[src/rtl/ram_stream_reader.sv]
// ram_stream_reader
//   Read-side sequencer for single-clock synchronous-read RAMs (one-cycle
//   registered read, no read enable). A command (base_addr, len) is sampled
//   with start. The block then drives the RAM read address and streams the
//   returned words out over a valid/ready interface with full backpressure.
//
// Ports
//   clk        in   single clock, rising edge
//   rst_n      in   synchronous active-low reset
//   start      in   command strobe, sampled only while busy=0
//   base_addr  in   first RAM address, sampled with start
//   len        in   number of words (0 .. 2^(ADDR_LENGTH+1)-1), sampled with start
//   busy       out  transfer in progress
//   done       out  one-cycle pulse at end of transfer
//   r_addr     out  registered RAM read address
//   r_data     in   RAM read data, valid one cycle after r_addr
//   m_data     out  stream data (FIFO head)
//   m_valid    out  stream data valid
//   m_ready    in   consumer ready
//   abort      in   cancel transfer (only with RAM_READER_ABORT_EN)
//
// Build option
//   RAM_READER_ABORT_EN : adds the abort port and the flush/cancel logic.

module ram_stream_reader #(
    parameter int WORD_LENGTH = 8,
    parameter int ADDR_LENGTH = 8
) (
    input  logic                   clk,
    input  logic                   rst_n,
    input  logic                   start,
    input  logic [ADDR_LENGTH-1:0] base_addr,
    input  logic [ADDR_LENGTH:0]   len,
    output logic                   busy,
    output logic                   done,
    output logic [ADDR_LENGTH-1:0] r_addr,
    input  logic [WORD_LENGTH-1:0] r_data,
    output logic [WORD_LENGTH-1:0] m_data,
    output logic                   m_valid,
    input  logic                   m_ready
`ifdef RAM_READER_ABORT_EN
    ,
    input  logic                   abort
`endif
);

    typedef enum logic {
        ST_IDLE,
        ST_RUN
    } state_t;

    localparam int FIFO_DEPTH = 4;

    state_t                 r_state;
    state_t                 w_state_next;

    logic [ADDR_LENGTH:0]   r_issue_rem;
    logic [ADDR_LENGTH:0]   r_accept_rem;
    // r_tag_addr: the address on r_addr this cycle is a live issue.
    // r_tag_data: the word on r_data this cycle belongs to a live issue.
    logic                   r_tag_addr;
    logic                   r_tag_data;
    logic [WORD_LENGTH-1:0] r_fifo [FIFO_DEPTH];
    logic [1:0]             r_wr_ptr;
    logic [1:0]             r_rd_ptr;
    logic [2:0]             r_count;
    logic                   r_done;

    logic                   w_start_go;
    logic                   w_start_empty;
    logic                   w_issue;
    logic                   w_last;
    logic                   w_xfer;
    logic                   w_push;
    logic                   w_abort_hit;
    logic [2:0]             w_outstanding;

`ifdef RAM_READER_ABORT_EN
    assign w_abort_hit = abort && (r_state == ST_RUN);
`else
    assign w_abort_hit = 1'b0;
`endif

    assign m_valid       = (r_count != 3'd0);
    assign m_data        = r_fifo[r_rd_ptr];
    assign busy          = (r_state == ST_RUN);
    assign done          = r_done;
    assign w_xfer        = m_valid && m_ready;
    assign w_push        = r_tag_data;
    // Pipeline words plus buffered words; capping this at the FIFO depth
    // guarantees every in-flight word has a FIFO slot when it lands.
    assign w_outstanding = r_count + {2'b00, r_tag_addr} + {2'b00, r_tag_data};

    always_ff @(posedge clk) begin
        if (!rst_n) begin
            r_state <= ST_IDLE;
        end else begin
            r_state <= w_state_next;
        end
    end

    always_comb begin
        w_state_next  = r_state;
        w_start_go    = 1'b0;
        w_start_empty = 1'b0;
        w_issue       = 1'b0;
        w_last        = 1'b0;
        case (r_state)
            ST_IDLE: begin
                if (start) begin
                    if (len != '0) begin
                        w_start_go   = 1'b1;
                        w_state_next = ST_RUN;
                    end else begin
                        w_start_empty = 1'b1;
                    end
                end
            end
            ST_RUN: begin
                if (w_abort_hit) begin
                    w_state_next = ST_IDLE;
                end else begin
                    w_issue = (r_issue_rem != '0) && (w_outstanding < 3'(FIFO_DEPTH));
                    if (w_xfer && (r_accept_rem == (ADDR_LENGTH+1)'(1))) begin
                        w_last       = 1'b1;
                        w_state_next = ST_IDLE;
                    end
                end
            end
            default: w_state_next = ST_IDLE;
        endcase
    end

    always_ff @(posedge clk) begin
        if (!rst_n) begin
            r_addr       <= '0;
            r_issue_rem  <= '0;
            r_accept_rem <= '0;
            r_tag_addr   <= 1'b0;
            r_tag_data   <= 1'b0;
            r_wr_ptr     <= '0;
            r_rd_ptr     <= '0;
            r_count      <= '0;
            r_done       <= 1'b0;
            for (int unsigned i = 0; i < FIFO_DEPTH; i++) begin
                r_fifo[i] <= '0;
            end
        end else begin
            r_done     <= w_start_empty || w_last || w_abort_hit;
            r_tag_data <= r_tag_addr;
            r_tag_addr <= w_start_go || w_issue;

            if (w_xfer) begin
                r_accept_rem <= r_accept_rem - (ADDR_LENGTH+1)'(1);
                r_rd_ptr     <= r_rd_ptr + 2'd1;
            end

            // Loading base_addr is itself issue #1.
            if (w_start_go) begin
                r_addr       <= base_addr;
                r_issue_rem  <= len - (ADDR_LENGTH+1)'(1);
                r_accept_rem <= len;
            end else if (w_issue) begin
                r_addr      <= r_addr + ADDR_LENGTH'(1);
                r_issue_rem <= r_issue_rem - (ADDR_LENGTH+1)'(1);
            end

            if (w_push) begin
                r_fifo[r_wr_ptr] <= r_data;
                r_wr_ptr         <= r_wr_ptr + 2'd1;
            end

            case ({w_push, w_xfer})
                2'b10:   r_count <= r_count + 3'd1;
                2'b01:   r_count <= r_count - 3'd1;
                default: r_count <= r_count;
            endcase

            // Abort overrides everything above: drop buffered and in-flight words.
            if (w_abort_hit) begin
                r_issue_rem  <= '0;
                r_accept_rem <= '0;
                r_tag_addr   <= 1'b0;
                r_tag_data   <= 1'b0;
                r_wr_ptr     <= '0;
                r_rd_ptr     <= '0;
                r_count      <= '0;
            end
        end
    end

endmodule
[config.mk]
export PLATFORM = ihp-sg13g2
export DESIGN_NAME = ram_stream_reader
export DESIGN_NICKNAME = d
export VERILOG_FILES = /design/src/rtl/ram_stream_reader.sv
export SDC_FILE = /design/constraint.sdc
export NUM_CORES = 1
export LEC_CHECK = 0
export BUFFER_PORTS_ARGS = -buffer_cell sg13g2_buf_2
export CORE_MARGIN = 24
export CORE_UTILIZATION = 55
export DETAILED_ROUTE_END_ITERATION = 10
export PLACE_DENSITY = 0.79
export SETUP_SLACK_MARGIN = 0.05
export SYNTH_ARGS = -nofsm -noshare
export SYNTH_HDL_FRONTEND = slang
export SYNTH_SLANG_ARGS = --single-unit
[constraint.sdc]
create_clock -name clk -period 1.6 [get_ports clk]
set_clock_uncertainty 0.05 [all_clocks]
set_input_delay 0 -clock clk [delete_from_list [all_inputs] [get_ports clk]]
set_output_delay 0 -clock clk [all_outputs]
set_load 0.05 [all_outputs]
==> results of run 1 <==
## path summary, 6_finish.rpt
path | start | to | slack [ns] | cells after the start
worst max register to register | r_wr_ptr[0]$_SDFFE_PN0P_ | r_fifo[1][2]$_SDFFCE_PN0P_ | 0.16 | 6
worst min register to register | r_fifo[0][3]$_SDFFCE_PN0P_ | r_fifo[0][3]$_SDFFCE_PN0P_ | 0.25 | 2
worst min-delay path | r_data[4] | r_fifo[1][4]$_SDFFCE_PN0P_ | 0.16 | 4
worst max-delay path | r_wr_ptr[0]$_SDFFE_PN0P_ | r_fifo[1][2]$_SDFFCE_PN0P_ | 0.16 | 6
## Yosys cell counts
| cell type | count |
|---|---|
| buf_16 | 1 |
| nand2b_2 | 1 |
| nand2_1 | 37 |
| a21o_1 | 4 |
| and2_1 | 9 |
| nor3_1 | 16 |
| and3_1 | 1 |
| buf_1 | 24 |
| nand2b_1 | 11 |
| a21oi_1 | 43 |
| nand4_1 | 9 |
| inv_1 | 13 |
| nor4_2 | 2 |
| xor2_1 | 9 |
| o21ai_1 | 40 |
| dfrbpq_1 | 71 |
| xnor2_1 | 18 |
| nor4_1 | 4 |
| tiehi | 1 |
| nor2_1 | 58 |
| nand3b_1 | 5 |
| nand2_2 | 1 |
| a21oi_2 | 2 |
| mux4_1 | 8 |
| a22oi_1 | 10 |
| nor3_2 | 2 |
| buf_4 | 3 |
| or3_2 | 1 |
| a221oi_1 | 2 |
| nor2b_1 | 6 |
| buf_2 | 4 |
| nand3_1 | 12 |
| mux2_1 | 2 |
## state kept, by name, summed over array words and instances, names as in the netlist, named ones only
register,cells
r_count,3
r_addr,8
r_rd_ptr,2
r_issue_rem,9
done,1
r_tag_addr,1
r_tag_data,1
r_fifo,32
r_wr_ptr,2
r_accept_rem,9
busy,1
## worst register-to-register path, stage delays in order, from the launching register on
cell	delay [ns]
dfrbpq_1	0.28
nand2_2	0.15
nor3_1	0.17
buf_2	0.17
nand2_1	0.08
o21ai_1	0.05
dlygate4sd3_1	0.38
## report_power, final
group / switching, mW / internal, mW / total, mW
registers: 0.109 / 2.59 / 2.70
clock network: 0.493 / 0.770 / 1.26
logic: 0.429 / 0.432 / 0.860
## cell families (layout without fill, tap and decap cells)
logic type	Yosys count	after routing	share of synthesized area, %
muxes	10	10	4.82
buffers and inverters	45	155	5.23
other	1	71	0.103
DFF	71	71	49.2
AOI/OAI and AO/OA	101	101	13.7
and+or+nand+nor	175	175	21.4
xor gates and xnor gates	27	27	5.54
## stage by stage
step	instance area (um^2)	std cells	power [mW]	util (%)
3_3_place_gp	7980	547	3.48	64.2
5_1_grt	9010	610	5.00	72.6
4_1_cts	8920	603	4.81	71.8
3_5_place_dp	7980	547	3.50	64.2
6_report	9010	610	4.82	72.6
2_1_floorplan	7580	500	3.35	-
## cell type report
| cell class | instances | area [um^2] |
|---|---|---|
| clock buffers | 17 | 392 |
| clock inverters | 9 | 49.0 |
| fillers | 563 | 3400 |
| inverters | 13 | 70.8 |
| multi-input cells | 313 | 3250 |
| flip-flops and latches | 71 | 3480 |
| tie cells | 71 | 515 |
| repair buffers | 116 | 1260 |
## per-layer routing
layer / part of all wire, % / wire length [um] / vias to the layer above
Metal2: 54 / 7540 / 1572
Metal1: - / - / 1823
Metal4: 4.4 / 615 / 0
Metal5: 0 / 0 / -
Metal3: 41 / 5700 / 104
## timing repair
item	4_1_cts	5_1_grt
setup buffers	0	7
setup endpoints to repair	1	11
hold buffers	30	0
gates resized for setup	1	6
cloned	0	0
endpoints found under the hold margin	60	0
pin swaps	0	2
==> run_results.csv, run 1 <==
group,metric,value,unit
power,leakagePower,269,nW
power,ir_drop,6.07,mV
timing,slew_headroom,82.7,%
floorplanning,tap_cells,0,
synthesis,synth_area_leaders,"dfrbpq_1 (49%), nor2_1 (6.0%), a21oi_1 (5.5%), o21ai_1 (5.1%), mux4_1 (4.3%)",
floorplanning,start_util,57.0,%
timing,holdWs,0.162,ns
worst_setup_path,timing.critical_path.required,1.77,ns
run_status,violations,"max-fanout violations",
worst_setup_path,path_max_fanout,8,
floorplanning,die_area,26100,um^2
synthesis,netlist_instances,430,
placed_design,gp_congestion,0.521,
cts,htreeDepth,4,
timing,fin_crit_sh,89.9,%
worst_setup_path,cp_num_buf_inv,2,
worst_setup_path,path_delay_family,"buffers and inverters",
floorplanning,core.rowCount,29,
worst_setup_path,cp-start-kind,"flip-flop",
synthesis,yosysSeqAreaShare,49.2,%
timing,drv_fanout,1,
global_routing,grt_antenna_before_repair,0,
cells_and_area,drive_gt1_share,14.4,%
cts,cts_root_buf,"buf_4",
timing,slew_violations,0,
synthesis,synth_top_area_share,49.2,%
route,dr.pass1.iters,4,
worst_setup_path,slowest_delay,0.38,ns
cts,cts_tree,"built",
job,maxCapViolations,0,
route,drtIter0Drc,234,
power,powerDensity,535,nW/um^2
cts,cts.sinks,71,
floorplanning,chipHeight,161,um
worst_setup_path,cp.arrival,1.60,ns
route,route.detailed.wl_per_inst,22.7,um
cells_and_area,final_cell_mix,"dfrbpq_1 (71), tiehi (71), nor2_1 (58)",
min_path,hp-class,"input port to flip-flop",
global_routing,grt_start_max_net_pins,17,
global_routing,grt_pass1_wl,22000,um
synthesis,yosysTopAreaCell,"dfrbpq_1",
timing,min_period,1.44,ns
route,routed_via_density,5.74,
placed_design,post-place-ws,0.0573,ns
floorplanning,core_area,12400,um^2
floorplanning,fp.dieW,161,um
synthesis,synth.distinct_cells,33,
cts,clk_latency,0.33,ns
worst_setup_path,cp_cell_sequence,"nand2_2 -> nor3_1 -> buf_2 -> nand2_1 -> o21ai_1 -> dlygate4sd3_1",
worst_setup_path,worstSetupEndpointType,"flip-flop",
timing,setup_slack,0.162,ns
global_routing,grt_pass1_vias,3498,
route,postRouteAntennaNets,0,
cts,clockBufferDepth,2,
placed_design,portBuffers,47,
global_routing,gr-max-usage-layer,"Metal2",
timing,rsz0062_at_grt,"no",
timing,max_freq,695,MHz
synthesis,synth_area,7070,um^2
route,num_vias,3499,
cells_and_area,n_antenna_cell,0,
cts,cts_made_buffers,17,
global_routing,grt_overflow,0,
cells_and_area,area_growth_syn_to_layout,27.4,%
global_routing,use_metal2,19.6,%
timing,worst_pin_slew,0.433,ns
route,drcViolationCount,0,
placed_design,hpwl,10200,um
cells_and_area,nets,632,
synthesis,syn_area_per_cell,16.4,um^2
timing,fin_setup_tns,0,ns
worst_setup_path,worstSetupPathType,"flip-flop to flip-flop",
timing,finalSetupViolCount,0,
global_routing,grt_use_metal3,10.7,%
synthesis,ys_ff_latch,71,
route,wirelength,13900,um
cts,clkTransAtPathRegs,0.03,ns
global_routing,grt_util_metal4,0.225,%
run_status,status,"complete, but fails checks",
floorplanning,pin_count,48,
timing,finalHoldViolCount,0,
global_routing,grt_util_all_layers,7.37,%
synthesis,ys_warn_count,1,
worst_setup_path,cpMaxStageDelayCell,"dlygate4sd3_1",
(Power assumes the default switching activity.)
==> run 2, diff against run 1 <==
--- a/config.mk
+++ b/config.mk
@@ -7,9 +7,9 @@
 export LEC_CHECK = 0
 export BUFFER_PORTS_ARGS = -buffer_cell sg13g2_buf_2
 export CORE_MARGIN = 24
-export CORE_UTILIZATION = 55
+export CORE_UTILIZATION = 59
 export DETAILED_ROUTE_END_ITERATION = 10
-export PLACE_DENSITY = 0.79
+export PLACE_DENSITY = 0.83
 export SETUP_SLACK_MARGIN = 0.05
 export SYNTH_ARGS = -nofsm -noshare
 export SYNTH_HDL_FRONTEND = slang
==> run 2 against run 1 <==
The run ends with negative hold slack, max-fanout violations unresolved. Worst setup slack worse by 0.035 ns. Sequential share of layout area up 0.44 points. Die area down 4.8%. Clock-buffer cell count unchanged. Design area down 1.1%. Cell count down 1.3%. Via count up 2.9%. Combinational power down 2%.
==> run_results.csv, run 2 (synthesis gave the netlist of run 1 again) <==
group,metric,value,unit
global_routing,grt_util_all_layers,8.02,%
power,finalPower,4.81,mW
cells_and_area,final_cell_mix,"dfrbpq_1 (71), tiehi (71), nor2_1 (58)",
timing,drv_fanout,1,
cts,cts_tree,"built",
worst_setup_path,reg2reg_depth,8,
cells_and_area,largest_reg_flops,32,
floorplanning,core.rowCount,28,
timing,rsz0062_at_grt,"no",
power,powerDensity,540,nW/um^2
route,drcViolationCount,0,
floorplanning,tap_cells,0,
min_path,hold_end,"r_addr[0]$_SDFFE_PN0P_",
placed_design,hpwl,10300,um
worst_setup_path,cp-start-kind,"flip-flop",
cts,cts.sinks,71,
placed_design,gp_congestion,0.513,
min_path,holdPathStages,5,
timing,finalHoldViolCount,1,
worst_setup_path,worstSetupPathType,"flip-flop to flip-flop",
timing,setup_slack,0.127,ns
route,wirelength,14200,um
route,routed_via_density,5.98,
floorplanning,pin_count,48,
cells_and_area,nets,624,
cells_and_area,largestRegisters,"r_fifo x32, r_accept_rem x9, r_issue_rem x9",
route,route.detailed.wl_per_inst,23.6,um
run_status,status,"complete, but fails checks",
power,leakagePower,225,nW
cts,htreeDepth,4,
timing,fin_crit_sh,92.0,%
timing,worst_pin_slew,0.459,ns
worst_setup_path,timing.critical_path.required,1.73,ns
min_path,hp-class,"input port to flip-flop",
cts,cts_root_buf,"buf_4",
cts,clkTransAtPathRegs,0.03,ns
timing,fin_setup_tns,0,ns
run_status,violations,"negative hold slack, max-fanout violations",
placed_design,portBuffers,47,
cells_and_area,top_register,"r_fifo",
min_path,hp-start,"start",
global_routing,grt_pass1_vias,3565,
timing,min_period,1.47,ns
worst_setup_path,worstSetupEndpointType,"flip-flop",
placed_design,dpl-instance-area,7930,um^2
global_routing,grt_overflow,0,
cells_and_area,drive_gt1_share,13.8,%
global_routing,grt_antenna_before_repair,0,
floorplanning,core_area,11600,um^2
timing,holdWs,-0.00738,ns
worst_setup_path,rrSetupSlack,0.13,ns
route,drtIter0Drc,262,
cells_and_area,fin_area,8910,um^2
cells_and_area,n_antenna_cell,0,
floorplanning,chipHeight,157,um
route,dr.pass1.iters,4,
power,ir_drop,6.05,mV
global_routing,grt_pass1_wl,22400,um
placed_design,post-place-ws,0.0815,ns
timing,max_freq,679,MHz
cts,cts_made_buffers,17,
job,maxCapViolations,0,
timing,slew_violations,0,
cts,clockBufferDepth,2,
floorplanning,die_area,24800,um^2
timing,slew_headroom,81.7,%
floorplanning,fp.dieW,157,um
route,num_vias,3599,
timing,finalSetupViolCount,0,
cts,clk_latency,0.33,ns
cells_and_area,area_growth_syn_to_layout,26.0,%
worst_setup_path,timing.rr.start,"r_count[0]$_SDFFE_PN0P_",
route,postRouteAntennaNets,0,
worst_setup_path,r2r-end,"r_issue_rem[2]$_SDFFE_PN0P_",
floorplanning,start_util,61.1,%
worst_setup_path,cp.arrival,1.61,ns
global_routing,grt_start_max_net_pins,17,
worst_setup_path,path_max_fanout,8,
[run 2: changes by cell type in the layout (fill, tap and decap cells not counted), moves of 2 or more]
cell,change
dlygate4sd3_1,-2
nand2_1,+2
buf_1,-3
buf_2,-3
nand2_2,-2
[run 2: worst max-delay path by stage]
stage                             startpoint                          end  slack, ns  cells after the start
global placement     r_count[0]$_SDFFE_PN0P_       r_addr[5]$_SDFFE_PN0P_       0.17                      7
floorplan                    busy$_SDFF_PN0_  r_issue_rem[6]$_SDFFE_PN0P_       0.18                      8
global route         r_count[0]$_SDFFE_PN0P_  r_issue_rem[2]$_SDFFE_PN0P_       0.04                      8
detailed placement   r_count[0]$_SDFFE_PN0P_  r_issue_rem[2]$_SDFFE_PN0P_       0.08                      8
CTS                 r_wr_ptr[0]$_SDFFE_PN0P_   r_fifo[1][1]$_SDFFCE_PN0P_       0.06                      5
finish               r_count[0]$_SDFFE_PN0P_  r_issue_rem[2]$_SDFFE_PN0P_       0.13                      8
[run 2: area by class of cell]
class	count	area, um^2
clock inverter	9	49.0
inverter	13	70.8
tie	71	515
multi-input combinational	313	3240
fill	482	2670
clock buffer	17	392
timing repair buffer	108	1170
sequential	71	3480
[run 2: critical path, cell delays in order, from the launching register on]
cell and delay, ns:
dfrbpq_1 0.24, o21ai_1 0.15, a21oi_2 0.09, xnor2_1 0.14, buf_2 0.15, nand2_2 0.10
nand2b_2 0.15, xor2_1 0.11, a221oi_1 0.16
[run 2: per-stage QoR]
stage / cells / util (%)
floorplan: 500 / -
global placement: 542 / 68.5
CTS: 596 / 76.2
global route: 602 / 76.9
detailed placement: 542 / 68.5
finish: 602 / 76.9
[run 2: layer usage]
layer   vias to the layer above  wire length, um  GRT usage (%)
Metal1                     1808                -              -
Metal2                     1637             7440           21.1
Metal3                      154             5880           11.8
Metal4                        0              877          0.355
Metal5                        -                0              0
[run 2: power by group]
part / internal [mW] / total, mW / switching, mW
logic: 0.420 / 0.842 / 0.422
clock network: 0.769 / 1.26 / 0.492
registers: 2.59 / 2.71 / 0.121
[run 2: repair_timing]
| action | CTS | global route |
|---|---|---|
| resized for setup | 0 | 4 |
| setup buffers | 0 | 6 |
| hold endpoints to repair | 59 | 0 |
| setup endpoints to repair | 0 | 9 |
| hold buffers | 28 | 0 |
==> run 3, diff against run 2 <==
--- a/config.mk
+++ b/config.mk
@@ -7,9 +7,9 @@
 export LEC_CHECK = 0
 export BUFFER_PORTS_ARGS = -buffer_cell sg13g2_buf_2
 export CORE_MARGIN = 24
-export CORE_UTILIZATION = 59
+export CORE_UTILIZATION = 31
 export DETAILED_ROUTE_END_ITERATION = 10
-export PLACE_DENSITY = 0.83
+export PLACE_DENSITY = 0.49
 export SETUP_SLACK_MARGIN = 0.05
 export SYNTH_ARGS = -nofsm -noshare
 export SYNTH_HDL_FRONTEND = slang
==> run 3 against run 2 <==
The run ends with max-fanout violations unresolved. Non-clock buffer count grew 4. Combinational power decreased by 0.7%. Worst setup slack better by 0.024 ns. Critical endpoint is now r_issue_rem[6]$_SDFFE_PN0P_. Highest routed layer unchanged.
==> run_results.csv, run 3 (synthesis gave the netlist of run 1 again) <==
group,metric,value,unit
global_routing,grt_pass1_vias,3523,
min_path,hp-class,"input port to flip-flop",
global_routing,grt_overflow,0,
timing,rsz0062_at_grt,"no",
cells_and_area,nets,628,
cts,cts_root_buf,"buf_8",
cells_and_area,drive_gt1_share,13.2,%
timing,slew_headroom,82.0,%
global_routing,grt_util_all_layers,4.98,%
cells_and_area,largestRegisters,"r_fifo x32, r_accept_rem x9, r_issue_rem x9",
floorplanning,start_util,31.8,%
timing,fin_setup_tns,0,ns
power,finalPower,5.67,mW
power,ir_drop,7.21,mV
floorplanning,pin_count,48,
timing,fin_crit_sh,90.6,%
placed_design,hpwl,10900,um
timing,min_period,1.45,ns
cts,clk_latency,0.29,ns
power,powerDensity,611,nW/um^2
placed_design,dpl-instance-area,8010,um^2
power,leakagePower,857,nW
worst_setup_path,worstSetupPathType,"flip-flop to flip-flop",
route,metal3WireLength,6100,um
route,wirelength,13800,um
placed_design,gp_congestion,0.501,
placed_design,post-place-ws,0.138,ns
cells_and_area,largest_reg_flops,32,
global_routing,grt_pass1_wl,22500,um
timing,worst_pin_slew,0.451,ns
run_status,status,"complete, but fails checks",
timing,max_freq,690,MHz
cts,cts_made_buffers,17,
route,wl_metal2,7530,um
floorplanning,core_area,22200,um^2
floorplanning,fp.dieW,199,um
cts,cts.sinks,71,
timing,setup_slack,0.151,ns
cells_and_area,n_antenna_cell,0,
cts,htreeDepth,4,
job,maxCapViolations,0,
route,routed_via_density,5.40,
route,dr.pass1.iters,4,
floorplanning,core.rowCount,39,
worst_setup_path,cp.arrival,1.57,ns
worst_setup_path,worstSetupEndpointType,"flip-flop",
route,drcViolationCount,0,
global_routing,grt_antenna_before_repair,0,
timing,slew_violations,0,
global_routing,grt_start_max_net_pins,17,
cells_and_area,final_cell_mix,"dfrbpq_1 (71), tiehi (71), nor2_1 (58)",
route,num_vias,3275,
timing,finalHoldViolCount,0,
worst_setup_path,cp-start-kind,"flip-flop",
cts,clkTransAtPathRegs,0.03,ns
cells_and_area,fin_area,9280,um^2
floorplanning,die_area,39600,um^2
run_status,violations,"max-fanout violations",
route,wl_metal4,166,um
cts,cts_tree,"built",
cts,clockBufferDepth,2,
timing,holdWs,0.113,ns
cells_and_area,area_growth_syn_to_layout,31.1,%
route,route.detailed.wl_per_inst,22.8,um
placed_design,portBuffers,47,
worst_setup_path,path_max_fanout,6,
timing,finalSetupViolCount,0,
route,drtIter0Drc,122,
timing,drv_fanout,1,
worst_setup_path,timing.critical_path.required,1.73,ns
route,postRouteAntennaNets,0,
cts,cts_setup_buffers,0,
cells_and_area,top_register,"r_fifo",
floorplanning,tap_cells,0,
floorplanning,chipHeight,199,um
## run 3: cell types whose count changed in the layout (fill, tap and decap cells not counted), sizes merged
cell / change
dlygate4sd3: -1
buf: +5
## run 3: layout make-up
| cell class | count | area (um^2) |
|---|---|---|
| clock inverter | 9 | 49.0 |
| fill | 1396 | 12900 |
| sequential | 71 | 3480 |
| tie | 71 | 515 |
| multi-input combinational | 313 | 3240 |
| inverter | 13 | 70.8 |
| timing repair buffer | 112 | 1170 |
| clock buffer | 17 | 749 |
## run 3: metal layers
metal   part of all wire, %  track usage, %  vias up
Metal5                    0               0        -
Metal4                  1.2               0        0
Metal3                   44            8.09       36
Metal2                   55            12.3     1417
Metal1                    -               -     1822
## run 3: worst paths after layout
kind,start,endpoint,slack (ns),cells after the start
min reg2reg,r_tag_addr$_SDFF_PN0_,r_tag_data$_SDFF_PN0_,0.24,1
max reg2reg,r_issue_rem[0]$_SDFFE_PN0P_,r_issue_rem[6]$_SDFFE_PN0P_,0.15,7
max,r_issue_rem[0]$_SDFFE_PN0P_,r_issue_rem[6]$_SDFFE_PN0P_,0.15,7
min,start,r_accept_rem[8]$_SDFFE_PN0P_,0.11,5
## run 3: timing repair
| action | 4_1_cts | 5_1_grt |
|---|---|---|
| hold buffers | 27 | 0 |
| setup endpoints to repair | 0 | 6 |
| hold endpoints to repair | 59 | 0 |
| gates resized for setup | 0 | 3 |
## run 3: worst max-delay path, cell delays in order, from the launching register on
cell and delay [ns]:
dfrbpq_1 0.21, nor2b_1 0.09, o21ai_1 0.13, a21oi_1 0.18
nand3b_1 0.27, nor4_1 0.22, o21ai_1 0.10, nor2b_1 0.08
## run 3: through the flow
step                instances  utilization [%]
finish                    606             41.7
global route              606             41.7
CTS                       606             41.6
detailed placement        553             36.1
global placement          553             36.1
floorplan                 500                -
## run 3: power by group
| part | switching [mW] | total [mW] | internal (mW) |
|---|---|---|---|
| clock network | 0.624 | 2.13 | 1.51 |
| registers | 0.107 | 2.70 | 2.59 |
| logic | 0.416 | 0.836 | 0.420 |
